### config.mk
export PLATFORM = ihp-sg13g2
export DESIGN_NAME = clock_period_meter
export DESIGN_NICKNAME = d
export VERILOG_FILES = /design/src/rtl/clock_period_meter.sv
export SDC_FILE = /design/constraint.sdc
export NUM_CORES = 1
export LEC_CHECK = 0
export ABC_AREA = 1
export BUFFER_PORTS_ARGS = -buffer_cell sg13g2_buf_2
export CAP_MARGIN = 0
export CORE_MARGIN = 22
export CORE_UTILIZATION = 60
export DETAILED_ROUTE_END_ITERATION = 7
export PLACE_DENSITY_LB_ADDON = 0.08
export SLEW_MARGIN = 30
export SYNTH_ARGS = -nofsm -noshare
export SYNTH_HDL_FRONTEND = slang
export SYNTH_SLANG_ARGS = --single-unit
### constraint.sdc
create_clock -name i_clk -period 3.1 [get_ports i_clk]
set_clock_uncertainty 0.2 [all_clocks]
set_input_delay 0.62 -clock i_clk [delete_from_list [all_inputs] [get_ports i_clk]]
set_output_delay 0.62 -clock i_clk [all_outputs]
set_load 0.01 [all_outputs]
### src/rtl/clock_period_meter.sv
`timescale 1ns/1ps
// clock_period_meter: recovers rising edges of a slow asynchronous clock and measures its period.
// Define CLOCK_PERIOD_METER_DUTY_EN to also report the high time of each period on o_high_time.
module clock_period_meter #(
    parameter int CNT_WIDTH   = 16,
    parameter int STUCK_LIMIT = 1000
) (
    input  logic                 i_clk,
    input  logic                 i_reset,
    input  logic                 i_enable,
    input  logic                 i_sig_clk,
    output logic                 o_rise,
    output logic [CNT_WIDTH-1:0] o_period,
    output logic                 o_period_valid,
    input  logic                 i_period_ready,
    output logic                 o_stuck,
`ifdef CLOCK_PERIOD_METER_DUTY_EN
    output logic [CNT_WIDTH-1:0] o_high_time,
`endif
    output logic                 o_overrun
);

    localparam logic [1:0] ST_IDLE    = 2'd0;
    localparam logic [1:0] ST_MEASURE = 2'd1;
    localparam logic [1:0] ST_STUCK   = 2'd2;

    localparam logic [CNT_WIDTH-1:0] CNT_MAX   = '1;
    localparam logic [CNT_WIDTH-1:0] CNT_ONE   = CNT_WIDTH'(1);
    localparam logic [CNT_WIDTH-1:0] CNT_LIMIT = CNT_WIDTH'(STUCK_LIMIT);

    logic                 sync1_q, sync1_d;
    logic                 sync2_q, sync2_d;
    logic                 sync3_q, sync3_d;
    logic                 rise_q, rise_d;
    logic [1:0]           state_q, state_d;
    logic [CNT_WIDTH-1:0] cnt_q, cnt_d;
    logic                 stuck_q, stuck_d;
    logic [CNT_WIDTH-1:0] period_q, period_d;
    logic                 valid_q, valid_d;
    logic                 overrun_q, overrun_d;
    logic                 emit;

`ifdef CLOCK_PERIOD_METER_DUTY_EN
    logic                 fall_q, fall_d;
    logic [CNT_WIDTH-1:0] hcnt_q, hcnt_d;
    logic                 hdone_q, hdone_d;
    logic [CNT_WIDTH-1:0] high_q, high_d;
`endif

    // sync1/sync2 resolve metastability; sync3 is the history bit for edge detection.
    always_comb begin
        sync1_d = i_sig_clk;
        sync2_d = sync1_q;
        sync3_d = sync2_q;
        rise_d  = sync2_q & ~sync3_q;
    end

    // NOTE: every signal driven here gets a default first, so no path can infer a latch.
    always_comb begin
        state_d = state_q;
        cnt_d   = cnt_q;
        stuck_d = stuck_q;
        emit    = 1'b0;
        if (!i_enable) begin
            state_d = ST_IDLE;
            cnt_d   = '0;
            stuck_d = 1'b0;
        end else begin
            case (state_q)
                ST_IDLE: begin
                    cnt_d = '0;
                    if (rise_q) begin
                        state_d = ST_MEASURE;
                        cnt_d   = CNT_ONE;
                    end
                end
                ST_MEASURE: begin
                    if (rise_q) begin
                        emit  = 1'b1;
                        cnt_d = CNT_ONE;
                    end else if (cnt_q == CNT_LIMIT) begin
                        state_d = ST_STUCK;
                        stuck_d = 1'b1;
                    end else if (cnt_q != CNT_MAX) begin
                        cnt_d = cnt_q + CNT_ONE;
                    end
                end
                ST_STUCK: begin
                    // The interval spanning a stall is meaningless, so restart without emitting.
                    if (rise_q) begin
                        state_d = ST_MEASURE;
                        cnt_d   = CNT_ONE;
                        stuck_d = 1'b0;
                    end
                end
                default: begin
                    state_d = ST_IDLE;
                    cnt_d   = '0;
                    stuck_d = 1'b0;
                end
            endcase
        end
    end

`ifdef CLOCK_PERIOD_METER_DUTY_EN
    // High-time counter runs from each rise and freezes at the first fall after it.
    always_comb begin
        fall_d  = ~sync2_q & sync3_q;
        hcnt_d  = hcnt_q;
        hdone_d = hdone_q;
        if (rise_q) begin
            hcnt_d  = CNT_ONE;
            hdone_d = 1'b0;
        end else if (fall_q) begin
            hdone_d = 1'b1;
        end else if (!hdone_q && hcnt_q != CNT_MAX) begin
            hcnt_d = hcnt_q + CNT_ONE;
        end
    end
`endif

    always_comb begin
        period_d  = period_q;
        valid_d   = valid_q;
        overrun_d = overrun_q;
`ifdef CLOCK_PERIOD_METER_DUTY_EN
        high_d    = high_q;
`endif
        if (valid_q && i_period_ready) begin
            valid_d = 1'b0;
        end
        // A same-cycle accept frees the slot, so the new value slips in without a bubble.
        if (emit) begin
            if (!valid_q || i_period_ready) begin
                period_d = cnt_q;
                valid_d  = 1'b1;
`ifdef CLOCK_PERIOD_METER_DUTY_EN
                high_d   = hcnt_q;
`endif
            end else begin
                overrun_d = 1'b1;
            end
        end
    end

    // NOTE: non-blocking assignments so every flop samples the pre-edge value of its neighbours.
    always_ff @(posedge i_clk or posedge i_reset) begin
        if (i_reset) begin
            sync1_q   <= 1'b0;
            sync2_q   <= 1'b0;
            sync3_q   <= 1'b0;
            rise_q    <= 1'b0;
            state_q   <= ST_IDLE;
            cnt_q     <= '0;
            stuck_q   <= 1'b0;
            period_q  <= '0;
            valid_q   <= 1'b0;
            overrun_q <= 1'b0;
`ifdef CLOCK_PERIOD_METER_DUTY_EN
            fall_q    <= 1'b0;
            hcnt_q    <= '0;
            hdone_q   <= 1'b0;
            high_q    <= '0;
`endif
        end else begin
            sync1_q   <= sync1_d;
            sync2_q   <= sync2_d;
            sync3_q   <= sync3_d;
            rise_q    <= rise_d;
            state_q   <= state_d;
            cnt_q     <= cnt_d;
            stuck_q   <= stuck_d;
            period_q  <= period_d;
            valid_q   <= valid_d;
            overrun_q <= overrun_d;
`ifdef CLOCK_PERIOD_METER_DUTY_EN
            fall_q    <= fall_d;
            hcnt_q    <= hcnt_d;
            hdone_q   <= hdone_d;
            high_q    <= high_d;
`endif
        end
    end

    assign o_rise         = rise_q;
    assign o_period       = period_q;
    assign o_period_valid = valid_q;
    assign o_stuck        = stuck_q;
    assign o_overrun      = overrun_q;
`ifdef CLOCK_PERIOD_METER_DUTY_EN
    assign o_high_time    = high_q;
`endif

endmodule

# Word-level counts from Yosys, hierarchy flattened

Index checks and enable logic that the tools add are counted.

Register bits: 41
Logic and storage cells: 58

$add $sub $neg: 1
Equal/unequal tests: 11
Muxes and demuxes: 23
Bitwise gates (word level): 3
Reduce and logical (&&, ||, !) cells: 10

Operators with widths:

| kind                                             | number |
|---|---|
| 2-to-1 mux 16 bit                                | 5 |
| case mux 16 bit (3 select lines)                 | 1 |
| adder 16 x 1 -> 16 bit (second input constant)   | 1 |
| == test 16 x 10 -> 1 bit (second input constant) | 1 |
| != test 16 bit (second input constant)           | 1 |
| 2-to-1 mux 1 bit                                 | 11 |
| != test 3 bit (second input constant)            | 3 |
| 2-to-1 mux 2 bit                                 | 4 |
| != test 4 bit (second input constant)            | 2 |
| AND reduction 3 bit                              | 2 |
| case mux 2 bit (2 select lines)                  | 1 |
| AND reduction 2 bit                              | 2 |
| AND reduction 4 bit                              | 1 |
| != test 3 x 2 -> 1 bit (second input constant)   | 1 |
| case mux 1 bit (3 select lines)                  | 1 |
| == test 2 x 1 -> 1 bit (second input constant)   | 1 |
| == test 2 bit (second input constant)            | 1 |
| logical NOT 2 bit                                | 1 |
| != test 2 bit (second input constant)            | 1 |
| NOT 1 bit                                        | 2 |
| OR reduction 2 bit                               | 1 |
| AND 1 bit                                        | 1 |
| logical AND 1 bit                                | 1 |
| logical NOT 1 bit                                | 1 |
| logical OR 1 bit                                 | 1 |

# Longest topological paths before layout

Gate-level depths: netlist of the first run.

Depth in word-level cells: 6
Gate-level depth with buffers: 13

# Least setup slack after synthesis of the first run

OpenSTA, ideal clock, no wires.

Path kind: input port to flip-flop
Start point: input i_enable
End point: register cnt_q[5]
Library setup time: 0.118 ns
Data arrival time: 1.487 ns
Data required time: 2.782 ns
Path slack: 1.295 ns
Stages: 9
Buffers on the path: 1
Cells stage by stage: inv_1 nor3_1 inv_1 nor2_2 buf_1 inv_1 nor3_1 nand3_1 nand2_2

Word-level cells in the longest chain between the ends: 2
Elaborated cells on any way between the ends: 5

RTL lines:

| element                                                  | line | RTL |
|---|---|---|
| start: declaration                                       | 10   | `input logic i_enable,` |
| != test 4 bit (no line) or != test 3 bit (tied branches) | n/a  |  |
| AND reduction 3 bit (no line)                            | n/a  |  |
| end signal: assignment                                   | 171  | `cnt_q <= cnt_d;` |
| end: declaration                                         | 36   | `logic [CNT_WIDTH-1:0] cnt_q, cnt_d;` |

Parallel ways exist; a longest one is shown, timed or not.
A chain may end at the register's enable or synchronous reset.

# Worst setup path after layout of the first run

Start point: register cnt_q[2]
End point: register cnt_q[10]

Word-level cells in the longest chain between the ends: 6
Elaborated cells on any way between the ends: 11

RTL lines:

| element                          | line | RTL |
|---|---|---|
| adder 16 x 1 -> 16 bit           | 85   | `cnt_d = cnt_q + CNT_ONE;` |
| 2-to-1 mux 16 bit                | 84   | `end else if (cnt_q != CNT_MAX) begin` |
| 2-to-1 mux 16 bit                | 81   | `end else if (cnt_q == CNT_LIMIT) begin` |
| 2-to-1 mux 16 bit                | 78   | `if (rise_q) begin` |
| case mux 16 bit (3 select lines) | 69   | `case (state_q)` |
| 2-to-1 mux 16 bit                | 64   | `if (!i_enable) begin` |

Parallel ways exist; a longest one is shown, timed or not. The select of a mux whose other input is x is not followed.

==> impl_metrics.env, run 1 <==
export IMPL_htreeDepth=3
export IMPL_cts_root_buffer="buf_4"
export IMPL_grt_pass1_vias=1553
export IMPL_p_leak_nw=133
export IMPL_viasPerCell=5.84
export IMPL_synth_compound_area_share_pct=5.64
export IMPL_nWellTaps=0
export IMPL_cts_tree="built"
export IMPL_grt_max_degree=9
export IMPL_rr_worst_depth=13
export IMPL_synthTopCellsByArea="dfrbpq_1 (57%), nand2_1 (8.8%), nand2_2 (7.4%)"
export IMPL_first_pass_iters=4
export IMPL_synth_warnings=1
export IMPL_yosysMostFrequentCell="nand2_1"
export IMPL_outcome="finished clean"
export IMPL_holdCritPathClass="reg2reg"
export IMPL_clock_path_buffers=2
export IMPL_rrSetupSlack_ps=910
export IMPL_syn_area_sq_um=3540
export IMPL_slew_violations=0
export IMPL_crit_top_cell="nand2_2"
export IMPL_synthCells=219
export IMPL_grt_overflow=0
export IMPL_crit_path_top_delay_cell="dfrbpq_1"
export IMPL_synthSimpleGateAreaFrac_pct=30.5
export IMPL_die_y_um=121
export IMPL_cts_setup_buffers=0
export IMPL_nets=267
export IMPL_finalHoldViolations=0
export IMPL_wl_per_cell_um=21.8
export IMPL_synth_common_cells="nand2_1 (43), dfrbpq_1 (41), inv_1 (27)"
export IMPL_syn_avg_cell_area_sq_um=16.2
export IMPL_routed_wl_um=5830
export IMPL_synth_xor_area_share_pct=0.410
export IMPL_drv_fanout=0
export IMPL_min_period_ps=2190
export IMPL_ys_types=21
export IMPL_rsz0062_at_grt="no"
export IMPL_crit_type="reg2reg"
export IMPL_clkTransAtPathRegs_ps=50
export IMPL_grt_pass1_wl_um=9420
export IMPL_clk_latency_ps=230
export IMPL_syn_nets=224
export IMPL_whs_endpoint="sync2_q"
export IMPL_dieWidth_um=121
export IMPL_yosysTopAreaCell="dfrbpq_1"
export IMPL_cp_max_fo=8
export IMPL_synth_comb_area_leader="simple AND/OR/NAND/NOR gates"
export IMPL_crit_chain="inv_1 > nor3_2 > nand4_1 > nor3_2 > nand3_1 > nor3_2 > nand3_1 > nand2_1 > nand2_2 > nand2_2 > buf_1 > nand2_2 > nand2_2"
export IMPL_period_share_pct=70.6
export IMPL_cp_data_required_time_ps=3010
export IMPL_relSlewSlack_pct=89.7
export IMPL_drive_above_1_share_pct=22.8
export IMPL_areaGrowthSynthToFinish_pct=12.1
export IMPL_track_usage_pct=6.08
export IMPL_antenna_found_initial=0
export IMPL_cp_arrival_ps=2100
export IMPL_fmax_mhz=457
export IMPL_max_stage_delay_ps=220
export IMPL_drc_errors=0
export IMPL_synth_ff_type="dfrbpq_1"
export IMPL_maxCapViolations=0
export IMPL_power_density_nw_per_um2=324
export IMPL_r2r_end="cnt_q[10]"
export IMPL_dpl_hpwl_um=4550
export IMPL_start_util_pct=61.4
export IMPL_dp_cells=251
export IMPL_core_area_sq_um=5770
export IMPL_hp_start="sync1_q"
export IMPL_worstReg2RegStart="cnt_q[2]"
export IMPL_port_buffers=24
export IMPL_setup_viol=0
export IMPL_cts_resized=0
export IMPL_die_area_sq_um=14600
export IMPL_vias=1558
export IMPL_ctsHoldBuffers=0
export IMPL_critPathCaptureType="register"
export IMPL_rows=20
export IMPL_numCtsBuffers=9
export IMPL_whs_path_depth=0
export IMPL_startpoint_type="register"
export IMPL_synth_top_area_share_pct=56.7
export IMPL_clkSinkCount=41
export IMPL_finalNonFillerCells=267
export IMPL_first_iter_violations=104
export IMPL_ys_ff_latch=41
export IMPL_synth_mux_area_share_pct=1.03
export IMPL_fin_setup_tns_ps=0
export IMPL_ys_seq_area_share_pct=56.7
export IMPL_io_pins=25
export IMPL_tightest_slew_ps=258
export IMPL_vdd_ir_drop_max_mv=3.93
export IMPL_ant_nets=0
export IMPL_fillers=274
export IMPL_gp_congestion=0.479
export IMPL_antennaDiodeCount=0
## routing by layer
metal	vias up	wire (um)	share of wire, %	GRT usage (%)
Metal1	825	-	-	-
Metal2	691	3170	54	16.2
Metal3	40	2510	43	9.06
Metal4	2	139	2.4	0
Metal5	-	1	0.017	0
## state kept, by name (all words and copies together), names as in the netlist
signal and flops:
cnt_q 16, o_overrun 1, sync2_q 1, o_stuck 1
sync1_q 1, o_period_valid 1, o_period 16, sync3_q 1
o_rise 1, state_q 2
## critical path: cells and delay by family, from the launching register on
family                 cells  cell delay (ps)
and+or+nand+nor           11             1360
buffers and inverters      2              310
DFF                        1              220
## metrics by stage
stage                     power [W]  utilization (%)  instance area [sq um]  hold slack [ps]  worst slack [ps]
final                       0.00128             68.8                   3970            0.925               911
after global routing        0.00134             68.8                   3970             5.92               640
after CTS                   0.00130             68.8                   3970             6.99               912
after detailed placement    0.00106             65.8                   3800            -14.3               817
after global placement      0.00105             65.8                   3800            -8.77               908
after floorplan            0.000973                -                   3540            -16.4              1290
## cell type report
type,instances,area [sq um],share of cell area (%)
sequential,41,2010,50.6
multi-input combinational,146,1330,33.6
timing repair buffer,37,312,7.86
inverter,27,147,3.70
clock buffer,9,131,3.29
clock inverter,7,38.1,0.960
## cell usage in the layout (no fill, tap or decap), types with 7 or more instances in the layout
master    instances
nand2_1          43
dfrbpq_1         41
inv_1            34
nand2_2          24
buf_2            24
o21ai_1          18
nand3_1          15
nor2_1           14
buf_1            13
buf_4             9
nor3_1            7
## cell families (layout without fill, tap and decap cells)
group,Yosys count,in the layout
AND/OR/NAND/NOR,121,121
flip-flops,41,41
XOR/XNOR,1,1
buffers and inverters,32,80
AO/OA/AOI/OAI,22,22
multiplexers,2,2
## power by group
part	switching, W	internal [W]
Combinational	0.000105	0.0000756
Sequential	0.0000342	0.000833
Clock	0.000122	0.000113
## worst max-delay path by stage
stage / to / slack [ps] / start
2_1_floorplan: cnt_q[5] / 1290 / i_enable
3_3_place_gp: o_period[11] / 910 / i_enable
3_5_place_dp: o_period[8] / 820 / i_enable
4_1_cts: cnt_q[10] / 910 / cnt_q[2]
5_1_grt: cnt_q[11] / 640 / cnt_q[2]
6_report: cnt_q[10] / 910 / cnt_q[2]
(Power assumes the default switching activity.)
==> run 2, diff against run 1 <==
Settings changed: ABC_AREA 1 to 0, CORE_UTILIZATION 60 to 57.
Clock period 3.1 ns to 2.1 ns, I/O delays scaled along.
==> run 2 against run 1 <==
  * The flow now finishes with violations (hold timing)
  * Maximum frequency up 37%
  * Highest routed layer is now Metal4
  * Critical endpoint is now cnt_q[3]
  * Sequential share of layout area up 1.5 points
  * Core utilization down 2.7 points
  * Flip-flop and latch count unchanged
  * Synthesized cell count down 18%
  * Non-clock buffer count unchanged
==> impl_metrics.env, run 2 <==
export IMPL_min_period_ps=1600
export IMPL_clkTransAtPathRegs_ps=40
export IMPL_tightest_slew_ps=311
export IMPL_syn_avg_cell_area_sq_um=19.1
export IMPL_syn_area_sq_um=3420
export IMPL_metal2_length_um=2980
export IMPL_synth_warnings=1
export IMPL_antennaDiodeCount=0
export IMPL_port_buffers=24
export IMPL_critPathCaptureType="register"
export IMPL_synth_top_area_share_pct=58.7
export IMPL_cp_num_buf_inv=0
export IMPL_drc_errors=0
export IMPL_regArea_sq_um=2010
export IMPL_numCtsBuffers=9
export IMPL_rrSetupSlack_ps=500
export IMPL_p_leak_nw=142
export IMPL_crit_chain="nand4_1 > nor4_2 > a21oi_1 > o21ai_1 > mux2_1"
export IMPL_crit_path_top_delay_cell="nor4_2"
export IMPL_syn_nets=184
export IMPL_track_usage_pct=5.65
export IMPL_maxCapViolations=0
export IMPL_cts_tree="built"
export IMPL_finalHoldViolations=1
export IMPL_wl_metal3_um=2330
export IMPL_fin_setup_tns_ps=0
export IMPL_cp_max_fo=7
export IMPL_synthSimpleGateAreaFrac_pct=19.8
export IMPL_holdCritPathClass="reg2reg"
export IMPL_layout_setup_ws_ps=505
export IMPL_layout_commonest_cell="dfrbpq_1"
export IMPL_synth_ff_type="dfrbpq_1"
export IMPL_crit_type="reg2reg"
export IMPL_cts_resized=0
export IMPL_dieWidth_um=121
export IMPL_cp_data_required_time_ps=2010
export IMPL_cp_arrival_ps=1510
export IMPL_synthTopCellsByArea="dfrbpq_1 (59%), mux2_1 (9.0%), a21oi_1 (3.4%)"
export IMPL_clkSinkCount=41
export IMPL_synth_comb_area_leader="simple AND/OR/NAND/NOR gates"
export IMPL_areaGrowthSynthToFinish_pct=12.7
export IMPL_ys_ff_latch=41
export IMPL_max_stage_delay_ps=340
export IMPL_cp_top_family="simple AND/OR/NAND/NOR gates"
export IMPL_fillers=293
export IMPL_grt_pass1_vias=1406
export IMPL_violations="hold timing"
export IMPL_grt_pass1_wl_um=8860
export IMPL_routed_wl_um=5500
export IMPL_period_share_pct=76.0
export IMPL_io_pins=25
export IMPL_die_y_um=121
export IMPL_synth_compound_area_share_pct=8.38
export IMPL_gp_congestion=0.470
export IMPL_rsz0062_at_grt="no"
export IMPL_vias=1415
export IMPL_clock_path_buffers=2
export IMPL_ys_seq_area_share_pct=58.7
export IMPL_yosysTopAreaCell="dfrbpq_1"
export IMPL_startpoint_type="register"
export IMPL_holdWs_ps=-1.11
export IMPL_synth_common_cells="dfrbpq_1 (41), mux2_1 (17), nor2_1 (14)"
export IMPL_metal4_length_um=187
export IMPL_first_iter_violations=101
export IMPL_ctsHoldBuffers=0
export IMPL_outcome="complete, but fails checks"
export IMPL_first_pass_iters=4
export IMPL_core_area_sq_um=5840
export IMPL_die_area_sq_um=14800
export IMPL_setup_viol=0
export IMPL_drv_fanout=0
export IMPL_drive_above_1_share_pct=17.6
export IMPL_ant_nets=0
export IMPL_wl_per_cell_um=24.2
export IMPL_relSlewSlack_pct=87.6
export IMPL_synth_xor_area_share_pct=0
export IMPL_nets=227
export IMPL_vdd_ir_drop_max_mv=3.19
export IMPL_synthCells=179
export IMPL_power_density_nw_per_um2=375
export IMPL_viasPerCell=6.23
export IMPL_start_util_pct=58.6
export IMPL_antenna_found_initial=0
export IMPL_post_place_ws_ps=470
export IMPL_grt_overflow=0
export IMPL_htreeDepth=3
export IMPL_slew_violations=0
export IMPL_rows=20
export IMPL_ys_types=28
export IMPL_yosysMostFrequentCell="dfrbpq_1"
export IMPL_cts_root_buffer="buf_4"
export IMPL_fmax_mhz=627
export IMPL_synth_mux_area_share_pct=9.60
export IMPL_dpl_hpwl_um=4300
export IMPL_final_cell_mix="dfrbpq_1 (41), buf_2 (26), inv_1 (20), mux2_1 (17), nor2_1 (14)"
export IMPL_nWellTaps=0
export IMPL_grt_max_degree=9
export IMPL_clk_latency_ps=230
export IMPL_cts_setup_buffers=0
export IMPL_multi_input_area_sq_um=1290
[run 2: changes by cell type after synthesis, sizes merged, moves of 6 or more]
cell   delta
a21oi     +9
inv      -14
mux2     +16
nand2    -58
nand3     -9
o21ai     -6
[run 2: kinds of logic (layout without fill, tap and decap cells)]
family                 count (synthesis)  after routing
buffers and inverters                 18             66
muxes                                 18             18
DFF                                   41             41
and+or+nand+nor                       72             72
AOI/OAI and AO/OA                     30             30
[run 2: worst register-to-register path: cells and delay by family (launching register included)]
family	cells	stage delay [ps]
simple gates	2	630
compound gates	2	280
mux	1	130
flops	1	240
[run 2: final timing paths]
path / start / end / cells past startpoint
min in group asynchronous: i_reset / o_period[12] / 2
hold reg to reg: sync1_q / sync2_q / 0
hold / removal: sync1_q / sync2_q / 0
max in group asynchronous: i_reset / o_period[3] / 4
setup / recovery: cnt_q[7] / cnt_q[3] / 5
setup reg to reg: cnt_q[7] / cnt_q[3] / 5
[run 2: per-stage QoR]
stage               std cells  total power, W  util, %  area [sq um]
floorplan                 179         0.00110        -          3420
global placement          211         0.00112     63.1          3690
detailed placement        211         0.00112     63.1          3690
CTS                       227         0.00146     66.0          3860
global route              227         0.00150     66.0          3860
finish                    227         0.00145     66.0          3860
[run 2: final cells by class]
type,instances,area share (%)
sequential,41,52.1
inverter,13,1.83
multi-input combinational,120,33.5
timing repair buffer,37,8.18
clock inverter,7,0.988
clock buffer,9,3.39
[run 2: power by group]
| group | internal (W) | switching [W] | total (W) |
|---|---|---|---|
| registers | 0.00106 | 0.00000498 | 0.00106 |
| clock network | 0.000167 | 0.000176 | 0.000343 |
| logic | 0.0000167 | 0.0000242 | 0.0000409 |
| total | 0.00124 | 0.000205 | 0.00145 |
[run 2: routing by layer]
layer | global-route usage (%) | part of all wire [%] | up-vias
Metal5 | 0 | 0 | -
Metal2 | 14.9 | 54 | 621
Metal1 | - | - | 758
Metal4 | 0 | 3.4 | 0
Metal3 | 8.54 | 42 | 36
==> run 3, diff against run 2 <==
Settings changed: CORE_UTILIZATION 57 to 51.
Clock period 2.1 ns to 1.3 ns, I/O delays scaled along.
==> run 3 against run 2 <==
  * The run ends with setup timing unresolved
  * Worst setup slack worse by 550 ps
  * Global-route usage is 0.14 points lower
  * Clock power increased by 63%
  * Critical endpoint is now cnt_q[14]
==> impl_metrics.env, run 3 (synthesized netlist as in run 2, its figures left out) <==
export IMPL_outcome="complete, but fails checks"
export IMPL_violations="setup timing"
export IMPL_post_place_ws_ps=-13.6
export IMPL_rows=21
export IMPL_grt_pass1_wl_um=9690
export IMPL_rrSetupSlack_ps=-40
export IMPL_io_pins=25
export IMPL_holdCritPathClass="in2reg"
export IMPL_startpoint="cnt_q[5]"
export IMPL_clkTransAtPathRegs_ps=40
export IMPL_vias=1636
export IMPL_dpl_hpwl_um=4600
export IMPL_nWellTaps=0
export IMPL_core_area_sq_um=6480
export IMPL_drv_fanout=0
export IMPL_relSlewSlack_pct=91.1
export IMPL_first_pass_iters=4
export IMPL_layout_commonest_cell="buf_1"
export IMPL_drive_above_1_share_pct=28.2
export IMPL_r2r_end="cnt_q[14]"
export IMPL_fillers=314
export IMPL_tightest_slew_ps=224
export IMPL_layout_setup_ws_ps=-43.9
export IMPL_placed_area_sq_um=4000
export IMPL_clk_latency_ps=220
export IMPL_numCtsBuffers=9
export IMPL_drc_errors=0
export IMPL_p_leak_nw=154
export IMPL_routed_wl_um=6250
export IMPL_grt_overflow=0
export IMPL_slew_violations=0
export IMPL_hp_start="i_enable"
export IMPL_clock_path_buffers=2
export IMPL_rsz0062_at_grt="yes"
export IMPL_htreeDepth=3
export IMPL_setup_viol=2
export IMPL_grt_max_degree=9
export IMPL_maxCapViolations=0
export IMPL_worstReg2RegStart="cnt_q[5]"
export IMPL_fin_area_sq_um=4430
export IMPL_cts_root_buffer="buf_4"
export IMPL_rr_worst_depth=7
export IMPL_gp_congestion=0.473
export IMPL_startpoint_type="register"
export IMPL_wl_per_cell_um=22.9
export IMPL_crit_type="reg2reg"
export IMPL_start_util_pct=52.8
export IMPL_fmax_mhz=744
export IMPL_min_period_ps=1340
export IMPL_critPathCaptureType="register"
export IMPL_first_iter_violations=128
export IMPL_endpoint="cnt_q[14]"
export IMPL_cp_arrival_ps=1240
export IMPL_cts_tree="built"
export IMPL_antenna_found_initial=0
export IMPL_period_share_pct=103
export IMPL_antennaDiodeCount=0
export IMPL_clkSinkCount=41
export IMPL_final_cell_mix="buf_1 (42), dfrbpq_1 (35), buf_2 (33), inv_1 (19), mux2_1 (17)"
export IMPL_areaGrowthSynthToFinish_pct=29.5
export IMPL_die_y_um=126
export IMPL_port_buffers=24
export IMPL_ant_nets=0
export IMPL_grt_pass1_vias=1569
export IMPL_vdd_ir_drop_max_mv=3.13
export IMPL_viasPerCell=5.99
export IMPL_track_usage_pct=5.51
export IMPL_dieWidth_um=126
export IMPL_finalHoldViolations=0
export IMPL_cp_data_required_time_ps=1200
export IMPL_nets=273
export IMPL_die_area_sq_um=15900
export IMPL_cp_max_fo=5
export IMPL_power_density_nw_per_um2=533
run 3: changes by cell type in the layout (fill, tap and decap cells not counted), moves of 3 or more:
cell      delta
nor4_1       -3
dfrbpq_2     +6
buf_2        +7
buf_1       +31
nor3_2       +6
nor3_1       -6
dfrbpq_1     -6
buf_4        +3
nor4_2       +3
run 3: worst max-delay path, cell delays in order (launching register included):
cell,delay [ps]
dfrbpq_1,190
nand3_1,120
buf_2,110
nor4_2,160
buf_2,140
and4_1,180
nor2_1,60
nor3_2,80
run 3: repair_timing:
action | 4_1_cts | 5_1_grt
pin swaps | 3 | 17
endpoints found under the hold margin | 2 | 0
setup buffers | 3 | 10
hold buffers | 2 | 0
resized for setup | 4 | 20
setup endpoints to repair | 10 | 28
run 3: per-layer routing:
layer   up-vias  wire length (um)  global-route usage, %
Metal5        -                 0                      0
Metal3       39              2590                   8.13
Metal1      850                 -                      -
Metal2      747              3460                   14.8
Metal4        0               201                      0
run 3: area by class of cell:
cell class                 count  area, sq um  area share (%)
sequential                    41         2020            45.6
multi-input combinational    120         1400            31.6
timing repair buffer          83          773            17.4
clock buffer                   9          131            2.95
inverter                      13         72.6            1.64
clock inverter                 7         38.1           0.860
run 3: worst min path at each step:
stage | to | slack (ps) | cells after the start
final | o_stuck | 20 | 3
after CTS | o_stuck | 10 | 3
after detailed placement | sync2_q | -20 | 0
after floorplan | sync2_q | -20 | 0
after global routing | o_stuck | 8 | 3
after global placement | sync2_q | -10 | 0
run 3: metrics by stage:
step                      util (%)  cells  setup TNS, ps  hold slack (ps)  total power, W
after floorplan                  -    179           -324            -16.4         0.00178
after global placement        61.7    242          -44.3            -10.0         0.00182
after detailed placement      61.7    242          -28.6            -15.8         0.00182
after CTS                     65.4    263          -37.6             9.87         0.00238
after global routing          68.4    273           -787             7.80         0.00244
final                         68.4    273          -77.8             15.6         0.00236
run 3: power breakdown:
| part | total [W] | switching [W] | internal [W] |
|---|---|---|---|
| Clock | 0.000558 | 0.000288 | 0.000270 |
| Combinational | 0.0000879 | 0.0000462 | 0.0000417 |
| Sequential | 0.00172 | 0.00000502 | 0.00171 |
